--- config.mk ---
export PLATFORM = asap7
export DESIGN_NAME = mod_arith_arb
export DESIGN_NICKNAME = d
export VERILOG_FILES = /design/src/rtl/mod_arith_arb_pkg.sv /design/src/rtl/mod_arith_arb_rr_pick.sv /design/src/rtl/mod_arith_arb.sv
export SDC_FILE = /design/constraint.sdc
export NUM_CORES = 1
export LEC_CHECK = 0
export ABC_AREA = 1
export BUFFER_PORTS_ARGS = -buffer_cell BUFx2_ASAP7_75t_R
export CORE_AREA = 2 2 37.2 37.4
export CORNER = BC
export CTS_CLUSTER_DIAMETER = 30
export DETAILED_ROUTE_END_ITERATION = 12
export DIE_AREA = 0 0 39.2 39.4
export SLEW_MARGIN = 30
export SYNTH_ARGS = -nofsm -noshare
export SYNTH_HDL_FRONTEND = slang
export SYNTH_SLANG_ARGS = --single-unit
--- constraint.sdc ---
# times in ps, capacitances in fF
create_clock -name i_clk -period 1300 [get_ports i_clk]
set_input_delay 260 -clock i_clk [delete_from_list [all_inputs] [get_ports i_clk]]
set_output_delay 260 -clock i_clk [all_outputs]
set_load 1 [all_outputs]
--- src/rtl/mod_arith_arb_pkg.sv ---
`default_nettype none
// ============================================================================
// Module   : mod_arith_arb_pkg
// Brief    : Shared types and helpers for the mod-P arithmetic arbiter:
//            arbiter state encoding, id-width calculation, ctl id-field
//            insert/extract and round-robin index stepping.
// Revision : 1.0 - initial release
// ============================================================================
package mod_arith_arb_pkg;

  // Widest ctl word and id field the helpers handle; callers size-cast.
  localparam int c_ctl_max = 64;
  localparam int c_id_max  = 16;

  typedef enum logic [0:0] {
    ST_IDLE = 1'b0,
    ST_LOCK = 1'b1
  } arb_state_t;

  // Width of the requester index, never less than one bit.
  function automatic int id_bits(input int n);
    return (n > 2) ? $clog2(n) : 1;
  endfunction

  // Next index in a ring of n entries.
  function automatic int rr_next(input int idx, input int n);
    return (idx + 1 >= n) ? 0 : idx + 1;
  endfunction

  // Overwrite ctl[lsb +: bits] with the low bits of id.
  function automatic logic [c_ctl_max-1:0] ctl_set_id(
    input logic [c_ctl_max-1:0] ctl,
    input logic [c_id_max-1:0]  id,
    input int                   lsb,
    input int                   bits
  );
    logic [c_ctl_max-1:0] r;
    r = ctl;
    for (int i = 0; i < bits; i++) begin
      r[lsb+i] = id[i];
    end
    return r;
  endfunction

  // Extract ctl[lsb +: bits] as a zero-extended id.
  function automatic logic [c_id_max-1:0] ctl_get_id(
    input logic [c_ctl_max-1:0] ctl,
    input int                   lsb,
    input int                   bits
  );
    logic [c_id_max-1:0] r;
    r = '0;
    for (int i = 0; i < bits; i++) begin
      r[i] = ctl[lsb+i];
    end
    return r;
  endfunction

endpackage
`default_nettype wire

--- src/rtl/mod_arith_arb_rr_pick.sv ---
`default_nettype none
// ============================================================================
// Module   : rr_pick
// Brief    : Combinational round-robin picker. Searches i_req starting at
//            the entry after i_last and reports the first one set.
// Revision : 1.0 - initial release
// ============================================================================
module rr_pick
  import mod_arith_arb_pkg::*;
#(
  parameter int NUM_REQ = 4,
  parameter int ID_BITS = id_bits(NUM_REQ)
) (
  input  logic [NUM_REQ-1:0] i_req,
  input  logic [ID_BITS-1:0] i_last,
  output logic               o_val,
  output logic [ID_BITS-1:0] o_idx
);

  // Walk the ring once from last+1; the first hit wins.
  always_comb begin
    int                 k;
    logic [ID_BITS-1:0] w_k;
    o_val = 1'b0;
    o_idx = '0;
    k     = int'(i_last);
    w_k   = '0;
    for (int n = 0; n < NUM_REQ; n++) begin
      k   = rr_next(k, NUM_REQ);
      w_k = ID_BITS'(k);
      if (!o_val && i_req[w_k]) begin
        o_val = 1'b1;
        o_idx = w_k;
      end
    end
  end

endmodule
`default_nettype wire

--- src/rtl/mod_arith_arb.sv ---
`default_nettype none
// ============================================================================
// Module   : mod_arith_arb
// Brief    : Packet-level round-robin arbiter sharing one mod-P arithmetic
//            unit between NUM_REQ requesters. The granted requester index is
//            stamped into ctl[ID_LSB +: ID_BITS]; results are steered back
//            by decoding that field. Build option MOD_ARITH_ARB_STATS_EN adds
//            per-requester saturating packet counters on o_pkt_cnt.
// Revision : 1.0 - initial release
// ============================================================================
module mod_arith_arb
  import mod_arith_arb_pkg::*;
#(
  parameter int NUM_REQ  = 4,
  parameter int DAT_BITS = 128,
  parameter int RES_BITS = 64,
  parameter int CTL_BITS = 16,
  parameter int ID_LSB   = 8
) (
  input  logic                         i_clk,
  input  logic                         i_rst,
  input  logic [NUM_REQ-1:0]           i_req_val,
  input  logic [NUM_REQ-1:0]           i_req_sop,
  input  logic [NUM_REQ-1:0]           i_req_eop,
  input  logic [NUM_REQ*DAT_BITS-1:0]  i_req_dat,
  input  logic [NUM_REQ*CTL_BITS-1:0]  i_req_ctl,
  output logic [NUM_REQ-1:0]           o_req_rdy,
  output logic                         o_arb_val,
  output logic                         o_arb_sop,
  output logic                         o_arb_eop,
  output logic [DAT_BITS-1:0]          o_arb_dat,
  output logic [CTL_BITS-1:0]          o_arb_ctl,
  input  logic                         i_arb_rdy,
  input  logic                         i_res_val,
  input  logic                         i_res_sop,
  input  logic                         i_res_eop,
  input  logic [RES_BITS-1:0]          i_res_dat,
  input  logic [CTL_BITS-1:0]          i_res_ctl,
  output logic                         o_res_rdy,
  output logic [NUM_REQ-1:0]           o_rsp_val,
  output logic [NUM_REQ-1:0]           o_rsp_sop,
  output logic [NUM_REQ-1:0]           o_rsp_eop,
  output logic [NUM_REQ*RES_BITS-1:0]  o_rsp_dat,
  output logic [NUM_REQ*CTL_BITS-1:0]  o_rsp_ctl,
  input  logic [NUM_REQ-1:0]           i_rsp_rdy
`ifdef MOD_ARITH_ARB_STATS_EN
  ,
  output logic [NUM_REQ*16-1:0]        o_pkt_cnt
`endif
);

  localparam int ID_BITS = id_bits(NUM_REQ);

  arb_state_t          r_state;
  logic [ID_BITS-1:0]  r_gnt;
  logic [ID_BITS-1:0]  r_last;
  logic                w_pick_val;
  logic [ID_BITS-1:0]  w_pick_idx;
  logic                w_gnt_rdy;
  logic                w_acc;
  logic [CTL_BITS-1:0] w_gnt_ctl;
  logic [ID_BITS-1:0]  w_res_id;

  rr_pick #(
    .NUM_REQ (NUM_REQ),
    .ID_BITS (ID_BITS)
  ) u_rr_pick (
    .i_req  (i_req_val),
    .i_last (r_last),
    .o_val  (w_pick_val),
    .o_idx  (w_pick_idx)
  );

  // The output slot is free when empty or being drained this cycle.
  assign w_gnt_rdy = ~o_arb_val | i_arb_rdy;
  assign w_acc     = (r_state == ST_LOCK) & i_req_val[r_gnt] & w_gnt_rdy;
  assign w_gnt_ctl = CTL_BITS'(ctl_set_id(
                       c_ctl_max'(i_req_ctl[int'(r_gnt)*CTL_BITS +: CTL_BITS]),
                       c_id_max'(r_gnt), ID_LSB, ID_BITS));

  // Only the granted requester sees ready, and never during reset.
  always_comb begin
    o_req_rdy = '0;
    if (r_state == ST_LOCK && !i_rst) begin
      o_req_rdy[r_gnt] = w_gnt_rdy;
    end
  end

  // Grant FSM and the registered output stage toward the shared unit.
  always_ff @(posedge i_clk or posedge i_rst) begin
    if (i_rst) begin
      r_state   <= ST_IDLE;
      r_gnt     <= '0;
      r_last    <= ID_BITS'(NUM_REQ - 1);
      o_arb_val <= 1'b0;
      o_arb_sop <= 1'b0;
      o_arb_eop <= 1'b0;
      o_arb_dat <= '0;
      o_arb_ctl <= '0;
    end else begin
      if (i_arb_rdy) begin
        o_arb_val <= 1'b0;
      end
      case (r_state)
        ST_IDLE: begin
          if (w_pick_val) begin
            r_gnt   <= w_pick_idx;
            r_state <= ST_LOCK;
          end
        end
        ST_LOCK: begin
          if (w_acc) begin
            o_arb_val <= 1'b1;
            o_arb_sop <= i_req_sop[r_gnt];
            o_arb_eop <= i_req_eop[r_gnt];
            o_arb_dat <= i_req_dat[int'(r_gnt)*DAT_BITS +: DAT_BITS];
            o_arb_ctl <= w_gnt_ctl;
            if (i_req_eop[r_gnt]) begin
              r_last  <= r_gnt;
              r_state <= ST_IDLE;
            end
          end
        end
        default: r_state <= ST_IDLE;
      endcase
    end
  end

  // Result steering: decode the id field; ids past NUM_REQ are dropped.
  assign w_res_id = ID_BITS'(ctl_get_id(c_ctl_max'(i_res_ctl), ID_LSB, ID_BITS));

  // Route valid/ready to the addressed requester only.
  always_comb begin
    o_rsp_val = '0;
    o_res_rdy = 1'b1;
    if (int'(w_res_id) < NUM_REQ) begin
      o_rsp_val[w_res_id] = i_res_val;
      o_res_rdy           = i_rsp_rdy[w_res_id];
    end
  end

  assign o_rsp_sop = {NUM_REQ{i_res_sop}};
  assign o_rsp_eop = {NUM_REQ{i_res_eop}};
  assign o_rsp_dat = {NUM_REQ{i_res_dat}};
  assign o_rsp_ctl = {NUM_REQ{i_res_ctl}};

`ifdef MOD_ARITH_ARB_STATS_EN
  logic [15:0] r_pkt_cnt [NUM_REQ];

  // Count accepted eop words per requester, saturating at all-ones.
  always_ff @(posedge i_clk or posedge i_rst) begin
    if (i_rst) begin
      for (int i = 0; i < NUM_REQ; i++) begin
        r_pkt_cnt[i] <= '0;
      end
    end else if (w_acc && i_req_eop[r_gnt] && r_pkt_cnt[r_gnt] != 16'hFFFF) begin
      r_pkt_cnt[r_gnt] <= r_pkt_cnt[r_gnt] + 16'd1;
    end
  end

  for (genvar g = 0; g < NUM_REQ; g++) begin : g_pkt_cnt
    assign o_pkt_cnt[g*16 +: 16] = r_pkt_cnt[g];
  end
`endif

endmodule
`default_nettype wire

; ---- Yosys cells after proc, flatten, opt, wreduce, memory -nomap -nowiden
; Cells that the tools add are included.
[word_totals]
reg_bits = 152
out_inout_bits = 484
[classes]
add_sub_neg = 4
order_cmp = 12
n_shift = 2
mux = 40
bitwise = 7
n_reduce_logical = 13
[ops]
columns = cell, n
row1 = $shiftx A512 B10 Y128, 1
row2 = $add A32 B2 Y32 const B, 3
row3 = $ge A32 B4 Y1 const B, 3
row4 = $mux W32, 3
row5 = $shiftx A64 B7 Y16, 1
row6 = $mux W1, 20
row7 = $lt A2 B3 Y1 const B, 6
row8 = $bmux W1 S2, 8
row9 = $mux W2, 5
row10 = $and A4 B4 Y4, 2
row11 = $logic_and A1 B1 Y1, 6
row12 = $demux W1 S2, 2
row13 = $ge A2 B1 Y1 const B, 2
row14 = $logic_not A1 Y1, 4
row15 = $mux W4, 1
row16 = $reduce_and A2 Y1, 2
row17 = $add A2 B1 Y3 const B, 1
row18 = $ge A3 B3 Y1 const B, 1
row19 = $reduce_and A3 Y1, 1
row20 = $and A1 B1 Y1, 2
row21 = $not A1 Y1, 2
row22 = $pmux W1 S2, 1
row23 = $or A1 B1 Y1, 1

; ---- Depth between registers and ports, before layout
; Gate-level depths: netlist of run 1.
[logic_depth]
depth_word = 18
mapped_depth = 10
depth_no_buf = 9

; ---- Hierarchy
; From an unflattened synthesis of run 1, not the netlist that was laid out.
[unflattened]
cells_unflattened = 1554
hier_area_um2 = 190.488
[by_module_without_submodules]
columns = mod, instances, cells_per_inst, area_each_um2, seq_area_each_um2
row1 = mod_arith_arb, 1, 1510, 186.041, 57.620
row2 = rr_pick, 1, 44, 4.447, 0.000

; ---- Worst setup path before layout of run 1
; Ideal clock, no wire load.
[synth_path]
path_type = input to output
from = in i_arb_rdy
to = out o_req_rdy[0]
t_arrival_ps = 313.3
required_ps = 1040.0
slack_ps = 726.7
cell_stages = 3
path_buffers = 0
path_cell_list = NOR2x1 > INVx1 > AND3x1
[synth_via]
elab_chain_cells = 3
[synth_lines]
columns = element, line_no
row1 = "start, declared", mod_arith_arb.sv:33  ; input logic i_arb_rdy,
row2 = $or A1 B1 Y1, mod_arith_arb.sv:75  ; assign w_gnt_rdy = ~o_arb_val | i_arb_rdy;
row3 = $and A4 B4 Y4 (no source line), --
row4 = $mux W4, mod_arith_arb.sv:84  ; if (r_state == ST_LOCK && !i_rst) begin
row5 = "end, declared", mod_arith_arb.sv:27  ; output logic [NUM_REQ-1:0] o_req_rdy,
; No other way between the ends.

; ---- Final worst setup path of run 1
; Ends and elaborated chain as after synthesis.

==> results_dict.tcl, run 1 <==
set metrics [dict create \
    gr-total-overflow 0 \
    grt_use_total 0.0602 \
    place_inst 2234 \
    crit_path_cell_trace "BUFx2, NOR2x1, INVx1, AND3x1, BUFx2" \
    yosys_warnings 1 \
    cpMostUsedCell "BUFx2" \
    via_count 15832 \
    hold_buffers 0 \
    register_area_um2 57.6 \
    tritoncts "done" \
    cts_buffers 17 \
    dp_hpwl_um 6840 \
    ys_ff_latch 152 \
    die_y_um 39.4 \
    maxCapViolCount 0 \
    layoutNonFillerInstCount 2269 \
    synth_area_um2 184 \
    final-max-slew-violation-count 0 \
    wl_per_cell_um 3.53 \
    grt_max_degree 76 \
    io_pins 1162 \
    synth.distinct_cells 24 \
    arrival_ps 352 \
    synth_cells 1414 \
    antenna-diode-count 0 \
    mostFrequentLayoutCells "BUFx2, INVx1, AOI21x1, NOR2x1" \
    place_congestion 0.597 \
    p_per_area_mw_per_mm2 6760 \
    cts-root-buf "BUFx8" \
    avgSynthCellArea_um2 0.130 \
    grt_pass1_wl_um 10700 \
    cts_buffer_depth 2 \
    peakVddDrop_v 0.00134 \
    die_w_um 39.2 \
    coreArea_mm2 0.00123 \
    slowest_delay_ps 23 \
    post-route-min-period_ps 612 \
    reg2reg_slack_ps 765 \
    ant_nets 0 \
    tightest_slew_ps 288 \
    ys.flop_type "DFFASRHQNx1" \
    rsz0062_at_grt "false" \
    run_status "completed" \
    die_area_mm2 0.00154 \
    worst-path-max-fanout 6 \
    hold_violations 0 \
    async_flop_share 1.00 \
    min_path_type "reg2reg" \
    htreeDepth 4 \
    cts_setup_buffers 0 \
    utilization 0.190 \
    power_mw 1.58 \
    dr.first_iter.drc_count 294 \
    setup_violations 0 \
    path_clk_slew_ps 12 \
    skew_ps 17.4 \
    cp.required_ps 1040 \
    rows 130 \
    crit_family "buffers and inverters" \
    critPathKind "in2out" \
    cp.buffers_inverters 3 \
    start_util 0.149 \
    worstSetupEndpointType "output port" \
    leakage_nw 99.9 \
    drc 0 \
    fin_crit_sh 0.471 \
    slowest_stage "AND3x1" \
    final_nets 2608 \
    worstSetupStartpointType "input pin" \
    multi_input_comb_area_um2 86.7 \
    ctsResizeCount 0 \
    tns_ps 0 \
    area_growth_syn_to_layout_pct 27.0 \
    final_common_cell "BUFx2" \
    yosysSeqAreaShare 0.313 \
    wl_um 8010 \
    clkLatencyLatePin_ps 76 \
    fmax_ghz 1.63 \
    grt_pass1_vias 14569 \
    drtPass1Iterations 4 \
    avgViaCountPerCell 6.98 \
    drive_gt1_frac 0.420 \
    port_buffers 753 \
    nFillCells 5143 \
    relSlewSlack 0.101 \
    clock-sinks 152 \
]
## logic make-up (layout without fill, tap and decap cells)
group                     after synthesis  count (layout)  synth area share
and+or+nand+nor                       207             207             0.100
DFF                                   152             152             0.313
other                                   1             152          0.000238
AOI/OAI and AO/OA                     457             457             0.370
xor gates and xnor gates                1               1          0.000872
buffers and inverters                 596             974             0.216
## per-stage QoR
| stage | hold slack [ps] | instance area, µm² | worst slack (ps) |
|---|---|---|---|
| 3_3_place_gp | 38.1 | 225 | 690 |
| 4_1_cts | 39.2 | 233 | 690 |
| 3_5_place_dp | 38.8 | 225 | 690 |
| 2_1_floorplan | 36.9 | 191 | 644 |
| 5_1_grt | 40.3 | 234 | 685 |
| 6_report | 38.8 | 234 | 688 |
## cell usage after synthesis, types with 2 or more instances
master,number,area share
NAND3x1,3,0.0026
NOR2x1,156,0.074
AND3x1,12,0.0057
OAI21x1,13,0.0082
INVx3,2,0.00079
DFFASRHQNx1,152,0.31
AOI21x1,154,0.098
AOI221x1,143,0.16
AO22x1,144,0.10
BUFx3,17,0.0081
NAND2x1,32,0.015
BUFx2,396,0.16
AND2x2,2,0.00095
BUFx6f,12,0.0095
INVx1,167,0.040
## registers in the layout, indices dropped and copies added, names as in the netlist
register	flops
o_arb_ctl	16
o_arb_dat	128
o_arb_eop	1
o_arb_sop	1
o_arb_val	1
r_gnt	2
r_last	2
r_state	1
## worst paths after layout
path                                           from                          to  cells after the start
hold / removal             o_arb_ctl[8]$_DFFE_PP0P_    o_arb_ctl[8]$_DFFE_PP0P_                      1
max in group asynchronous                     i_rst   o_arb_dat[34]$_DFFE_PP0P_                      3
setup / recovery                          i_arb_rdy                o_req_rdy[0]                      5
setup reg to reg               r_gnt[0]$_DFFE_PP0P_   o_arb_dat[34]$_DFFE_PP0P_                     10
hold reg to reg            o_arb_ctl[8]$_DFFE_PP0P_    o_arb_ctl[8]$_DFFE_PP0P_                      1
min in group asynchronous                     i_rst  o_arb_dat[119]$_DFFE_PP0P_                      2
## area by class of cell
type                            count  share of cell area
Tap cell                          326              0.0407
Timing Repair Buffer              772               0.246
Inverter                          170              0.0324
Sequential cell                   152               0.247
Multi-Input combinational cell    665               0.371
Tie cell                          152              0.0285
Clock buffer                       20              0.0252
Clock inverter                     12             0.00899
## per-layer routing
layer,vias up,track usage,routed length [µm]
M6,20,0.00988,137
M2,8119,0.101,2330
M1,5442,-,-
M7,-,0,1
M5,186,0.0500,1140
M4,772,0.0567,1490
M3,1293,0.0919,2920
## where the power goes
part	leakage (nW)	internal, mW	total, mW	switching, mW
clock	6.92	0.140	0.234	0.0943
sequential	18.4	0.330	0.365	0.0343
combinational	74.5	0.373	0.980	0.607
total	99.9	0.843	1.58	0.736
## worst reg2reg max path, stage delays in order, from the launching register on
cell and delay [ps]:
DFFASRHQNx1 66, INVx3 25, NOR2x2 59, NAND2x1 39, NAND2x1 13, OAI21x1 19, NOR2x2 39, BUFx3 72
BUFx6f 64, NOR2x1 105, AOI21x1 11
No activity file was read; power rests on OpenSTA's default activity.
==> run 2, diff against run 1 <==
- CORE_AREA: 2 2 37.2 37.4 -> 2 2 37.5 37.7
- DIE_AREA: 0 0 39.2 39.4 -> 0 0 39.5 39.7
- clock period: 1300 -> 530 ps (I/O delays scaled with it)
==> results_dict.tcl, run 2 (synthesis gave the netlist of run 1 again) <==
set metrics [dict create \
    fin_crit_sh 0.733 \
    place_congestion 0.616 \
    gr-total-overflow 0 \
    grt_pass1_vias 14386 \
    wl_per_cell_um 3.57 \
    dr.first_iter.drc_count 284 \
    tritoncts "done" \
    multi_input_comb_area_um2 86.7 \
    grt_pass1_wl_um 10900 \
    drive_gt1_frac 0.425 \
    min_path_type "reg2reg" \
    switching_share 0.473 \
    dp_hpwl_um 7060 \
    layoutNonFillerInstCount 2285 \
    run_status "completed" \
    maxCapViolCount 0 \
    power_frac_comb 0.620 \
    worstSetupStartpointType "flop" \
    io_pins 1162 \
    peakVddDrop_v 0.00363 \
    cts-root-buf "BUFx8" \
    regMostFlops "o_arb_dat" \
    clock-sinks 152 \
    drc 0 \
    start_util 0.147 \
    coreArea_mm2 0.00125 \
    grt_max_degree 72 \
    drtPass1Iterations 4 \
    wl_m4_um 1750 \
    post-route-min-period_ps 388 \
    rsz0062_at_grt "false" \
    die_y_um 39.7 \
    critPathKind "reg2out" \
    antenna-diode-count 0 \
    wl_m2_um 2530 \
    tns_ps 0 \
    register_area_um2 57.6 \
    setup_violations 0 \
    wl_m3_um 2930 \
    nFillCells 5149 \
    ant_nets 0 \
    clockPowerShare 0.148 \
    arrival_ps 282 \
    wl_um 8150 \
    rows 131 \
    area_growth_syn_to_layout_pct 27.4 \
    htreeDepth 4 \
    tightest_slew_ps 157 \
    p_sw_mw 1.82 \
    final-max-slew-violation-count 0 \
    cp.required_ps 424 \
    fmax_ghz 2.57 \
    p_int_mw 2.03 \
    clkLatencyLatePin_ps 77 \
    p_per_area_mw_per_mm2 16500 \
    largest_reg_flops 128 \
    port_buffers 753 \
    largestRegisters "o_arb_dat x128, o_arb_ctl x16" \
    hold_buffers 0 \
    seqPwrFrac 0.232 \
    ctsResizeCount 0 \
    grt_use_total 0.0604 \
    relSlewSlack 0.510 \
    cts_setup_buffers 0 \
    path_clk_slew_ps 13 \
    die_area_mm2 0.00157 \
    place_inst 2252 \
    final_common_cell "BUFx2" \
    skew_ps 17.1 \
    worstSetupEndpointType "output port" \
    die_w_um 39.5 \
    via_count 15821 \
    cts_buffers 17 \
    avgViaCountPerCell 6.92 \
    leakage_nw 100 \
    cts_buffer_depth 2 \
    worst-path-max-fanout 37 \
    mostFrequentLayoutCells "BUFx2, INVx1, AOI21x1, NOR2x1" \
    final_nets 2622 \
    hold_violations 0 \
]
## run 2: final timing paths
kind / start / endpoint / slack (ps) / cells after the start
max: r_gnt[1]$_DFFE_PP0P_ / o_req_rdy[0] / 142 / 4
min: o_arb_eop$_DFFE_PP0P_ / o_arb_eop$_DFFE_PP0P_ / 39 / 1
max reg2reg: r_gnt[0]$_DFFE_PP0P_ / o_arb_dat[69]$_DFFE_PP0P_ / 189 / 8
min reg2reg: o_arb_eop$_DFFE_PP0P_ / o_arb_eop$_DFFE_PP0P_ / 39 / 1
max in group asynchronous: i_rst / o_arb_dat[18]$_DFFE_PP0P_ / 366 / 4
min in group asynchronous: i_rst / r_gnt[0]$_DFFE_PP0P_ / 48 / 2
## run 2: stage by stage
| stage | power [mW] | setup slack (ps) | instance area (µm²) | utilization | hold slack (ps) |
|---|---|---|---|---|---|
| global route | 4.06 | 128 | 234 | 0.187 | 34.8 |
| finish | 3.86 | 142 | 234 | 0.187 | 38.7 |
| detailed placement | 3.33 | 197 | 226 | 0.181 | 38.2 |
| global placement | 3.32 | 198 | 226 | 0.181 | 38.3 |
| floorplan | 2.77 | 28.1 | 191 | - | 36.9 |
| CTS | 3.91 | 129 | 234 | 0.187 | 33.3 |
## run 2: layer usage
metal,share of wire,track usage,up-vias
M1,-,-,5470
M2,0.31,0.105,8222
M3,0.36,0.0919,1332
M4,0.21,0.0626,608
M5,0.10,0.0420,179
M6,0.0068,0.00422,10
M7,0.0049,0.00233,-
## run 2: worst max-delay path: stages, from the launching register on
cell and delay, ps:
DFFASRHQNx1 68, NAND2x1 31, INVx3 39, AND3x1 33, BUFx2 18
## run 2: final cells by class
class                   instances  share of cell area
inverters                     170              0.0323
multi-input cells             665               0.370
clock inverters                13             0.00822
well taps                     328              0.0408
flip-flops and latches        152               0.246
repair buffers                786               0.249
clock buffers                  19              0.0247
tie cells                     152              0.0284
## run 2: power groups by stage
stage	logic, mW	clock network (mW)	registers [mW]
finish	2.39	0.571	0.893
global route	2.55	0.607	0.903
CTS	2.43	0.584	0.895
detailed placement	2.42	0	0.905
global placement	2.41	0	0.905
floorplan	1.88	0	0.891
==> run 3, diff against run 2 <==
- ABC_AREA: 1 -> 0
- CORE_AREA: 2 2 37.5 37.7 -> 2 2 37.4 37.6
- DIE_AREA: 0 0 39.5 39.7 -> 0 0 39.4 39.6
- clock period: 530 -> 400 ps (I/O delays scaled with it)
==> results_dict.tcl, run 3 <==
set metrics [dict create \
    cts-root-buf "BUFx8" \
    start_util 0.157 \
    switching_share 0.382 \
    rsz0062_at_grt "false" \
    coreArea_mm2 0.00125 \
    rows 131 \
    async_flop_share 1.00 \
    tns_ps 0 \
    drc 0 \
    setup_violations 0 \
    place_congestion 0.590 \
    largestRegisters "o_arb_dat x128, o_arb_ctl x16" \
    dr.first_iter.drc_count 481 \
    clock-sinks 152 \
    die_area_mm2 0.00156 \
    avgSynthCellArea_um2 0.107 \
    peakVddDrop_v 0.00522 \
    avgViaCountPerCell 6.78 \
    post-route-min-period_ps 349 \
    htreeDepth 4 \
    ys.flop_type "DFFASRHQNx1" \
    wl_m3_um 3330 \
    relSlewSlack 0.178 \
    p_sw_mw 2.13 \
    maxCapViolCount 0 \
    fin_crit_sh 0.874 \
    path_clk_slew_ps 12 \
    yosysTopAreaCellShare 0.294 \
    drtPass1Iterations 4 \
    nFillCells 5571 \
    cts_buffer_depth 2 \
    die_y_um 39.6 \
    clockPowerShare 0.132 \
    dp_hpwl_um 7790 \
    p_per_area_mw_per_mm2 22800 \
    clkLatencyLatePin_ps 68 \
    run_status "completed" \
    grt_use_total 0.0684 \
    fmax_ghz 2.86 \
    synth_area_um2 196 \
    p_int_mw 3.45 \
    wl_m4_um 1650 \
    grt_max_degree 74 \
    grt_pass1_vias 16323 \
    ant_nets 0 \
    arrival_ps 408 \
    power_frac_comb 0.666 \
    synth.distinct_cells 25 \
    worstSetupEndpointType "flop" \
    final_nets 3013 \
    yosys.area.top_type "DFFASRHQNx1" \
    cts_buffers 17 \
    yosys_warnings 1 \
    die_w_um 39.4 \
    final_common_cell "BUFx2" \
    ys_ff_latch 152 \
    wl_um 9260 \
    gr-total-overflow 0 \
    final-max-slew-violation-count 0 \
    via_count 18147 \
    wl_m2_um 2960 \
    hold_violations 0 \
    skew_ps 8.98 \
    antenna-diode-count 0 \
    mostFrequentLayoutCells "BUFx2, AO21x1, AND2x2, INVx1" \
    synth_common_cells "AO21x1, BUFx2, AND2x2, INVx1, DFFASRHQNx1" \
    worst-path-max-fanout 72 \
    tightest_slew_ps 263 \
    yosysSeqAreaShare 0.294 \
    wl_per_cell_um 3.46 \
    synth_cells 1824 \
    drive_gt1_frac 0.606 \
    tritoncts "done" \
    io_pins 1162 \
    port_buffers 753 \
    grt_pass1_wl_um 12300 \
    cp.required_ps 458 \
    hold_slack_ps 28.9 \
    leakage_nw 140 \
    worstSetupStartpointType "flop" \
    critPathKind "reg2reg" \
    ctsResizeCount 0 \
    area_growth_syn_to_layout_pct 24.9 \
    synthTopCellsByArea "DFFASRHQNx1, AO21x1, BUFx2" \
    seqPwrFrac 0.202 \
    min_path_type "in2reg" \
    regMostFlops "o_arb_dat" \
    largest_reg_flops 128 \
]
## run 3: final cells by class
class	instances	area (µm²)	share of cell area
clock inverters	9	0.802	0.00328
clock buffers	22	6.09	0.0249
multi-input cells	1053	97.0	0.397
repair buffers	797	59.7	0.244
flip-flops and latches	152	57.6	0.235
well taps	328	9.56	0.0391
inverters	162	7.20	0.0294
tie cells	152	6.65	0.0272
## run 3: path summary, 6_finish.rpt
| kind | cells after the start | start | slack, ps | end |
|---|---|---|---|---|
| max | 6 | r_gnt[0]$_DFFE_PP0P_ | 51 | o_arb_dat[108]$_DFFE_PP0P_ |
| min | 3 | i_arb_rdy | 29 | o_arb_val$_DFF_PP0_ |
| max reg2reg | 6 | r_gnt[0]$_DFFE_PP0P_ | 51 | o_arb_dat[108]$_DFFE_PP0P_ |
| min reg2reg | 1 | o_arb_eop$_DFFE_PP0P_ | 39 | o_arb_eop$_DFFE_PP0P_ |
| max in group asynchronous | 3 | i_rst | 267 | o_arb_dat[126]$_DFFE_PP0P_ |
| min in group asynchronous | 2 | i_rst | 37 | o_arb_ctl[8]$_DFFE_PP0P_ |
## run 3: stage by stage
step	cells	area, µm²	total power, mW	setup slack (ps)	util
final	2675	245	5.59	50.6	0.196
after global routing	2675	245	5.83	46.1	0.196
after CTS	2673	244	5.62	46.9	0.195
after detailed placement	2641	237	4.86	99.4	0.190
after global placement	2641	237	4.84	99.9	0.190
after floorplan	1975	203	4.09	119	-
## run 3: worst max-delay path, cell delays in order, from the launching register on
cell,delay (ps)
DFFASRHQNx1,84
INVx5,40
BUFx6f,36
AO21x1,41
OR2x2,17
OA211x2,26
AO21x1,17
## run 3: kinds of logic (layout without fill, tap and decap cells)
| group | after synthesis | after routing | synth area share |
|---|---|---|---|
| buffers and inverters | 618 | 990 | 0.210 |
| AOI/OAI and AO/OA | 597 | 597 | 0.291 |
| other | 1 | 152 | 0.000223 |
| DFF | 152 | 152 | 0.294 |
| and+or+nand+nor | 456 | 456 | 0.204 |
## run 3: routing by layer
layer | global-route usage | share of wire | vias to the layer above
M1 | - | - | 6501
M2 | 0.126 | 0.32 | 9145
M7 | 0.000744 | 0.0014 | -
M5 | 0.0496 | 0.12 | 211
M4 | 0.0605 | 0.18 | 771
M3 | 0.104 | 0.36 | 1513
M6 | 0.0104 | 0.016 | 6
## run 3: power groups by stage
| stage | Combinational [mW] | Clock [mW] | Sequential [mW] |
|---|---|---|---|
| after detailed placement | 3.71 | 0 | 1.14 |
| after global placement | 3.71 | 0 | 1.14 |
| after CTS | 3.73 | 0.763 | 1.13 |
| after global routing | 3.91 | 0.778 | 1.14 |
| after floorplan | 2.97 | 0 | 1.12 |
| final | 3.72 | 0.739 | 1.13 |
## run 3: what timing repair did
action / CTS / global route
setup buffers: 0 / 0
hold buffers: 1 / 0
hold endpoints to repair: 1 / 0
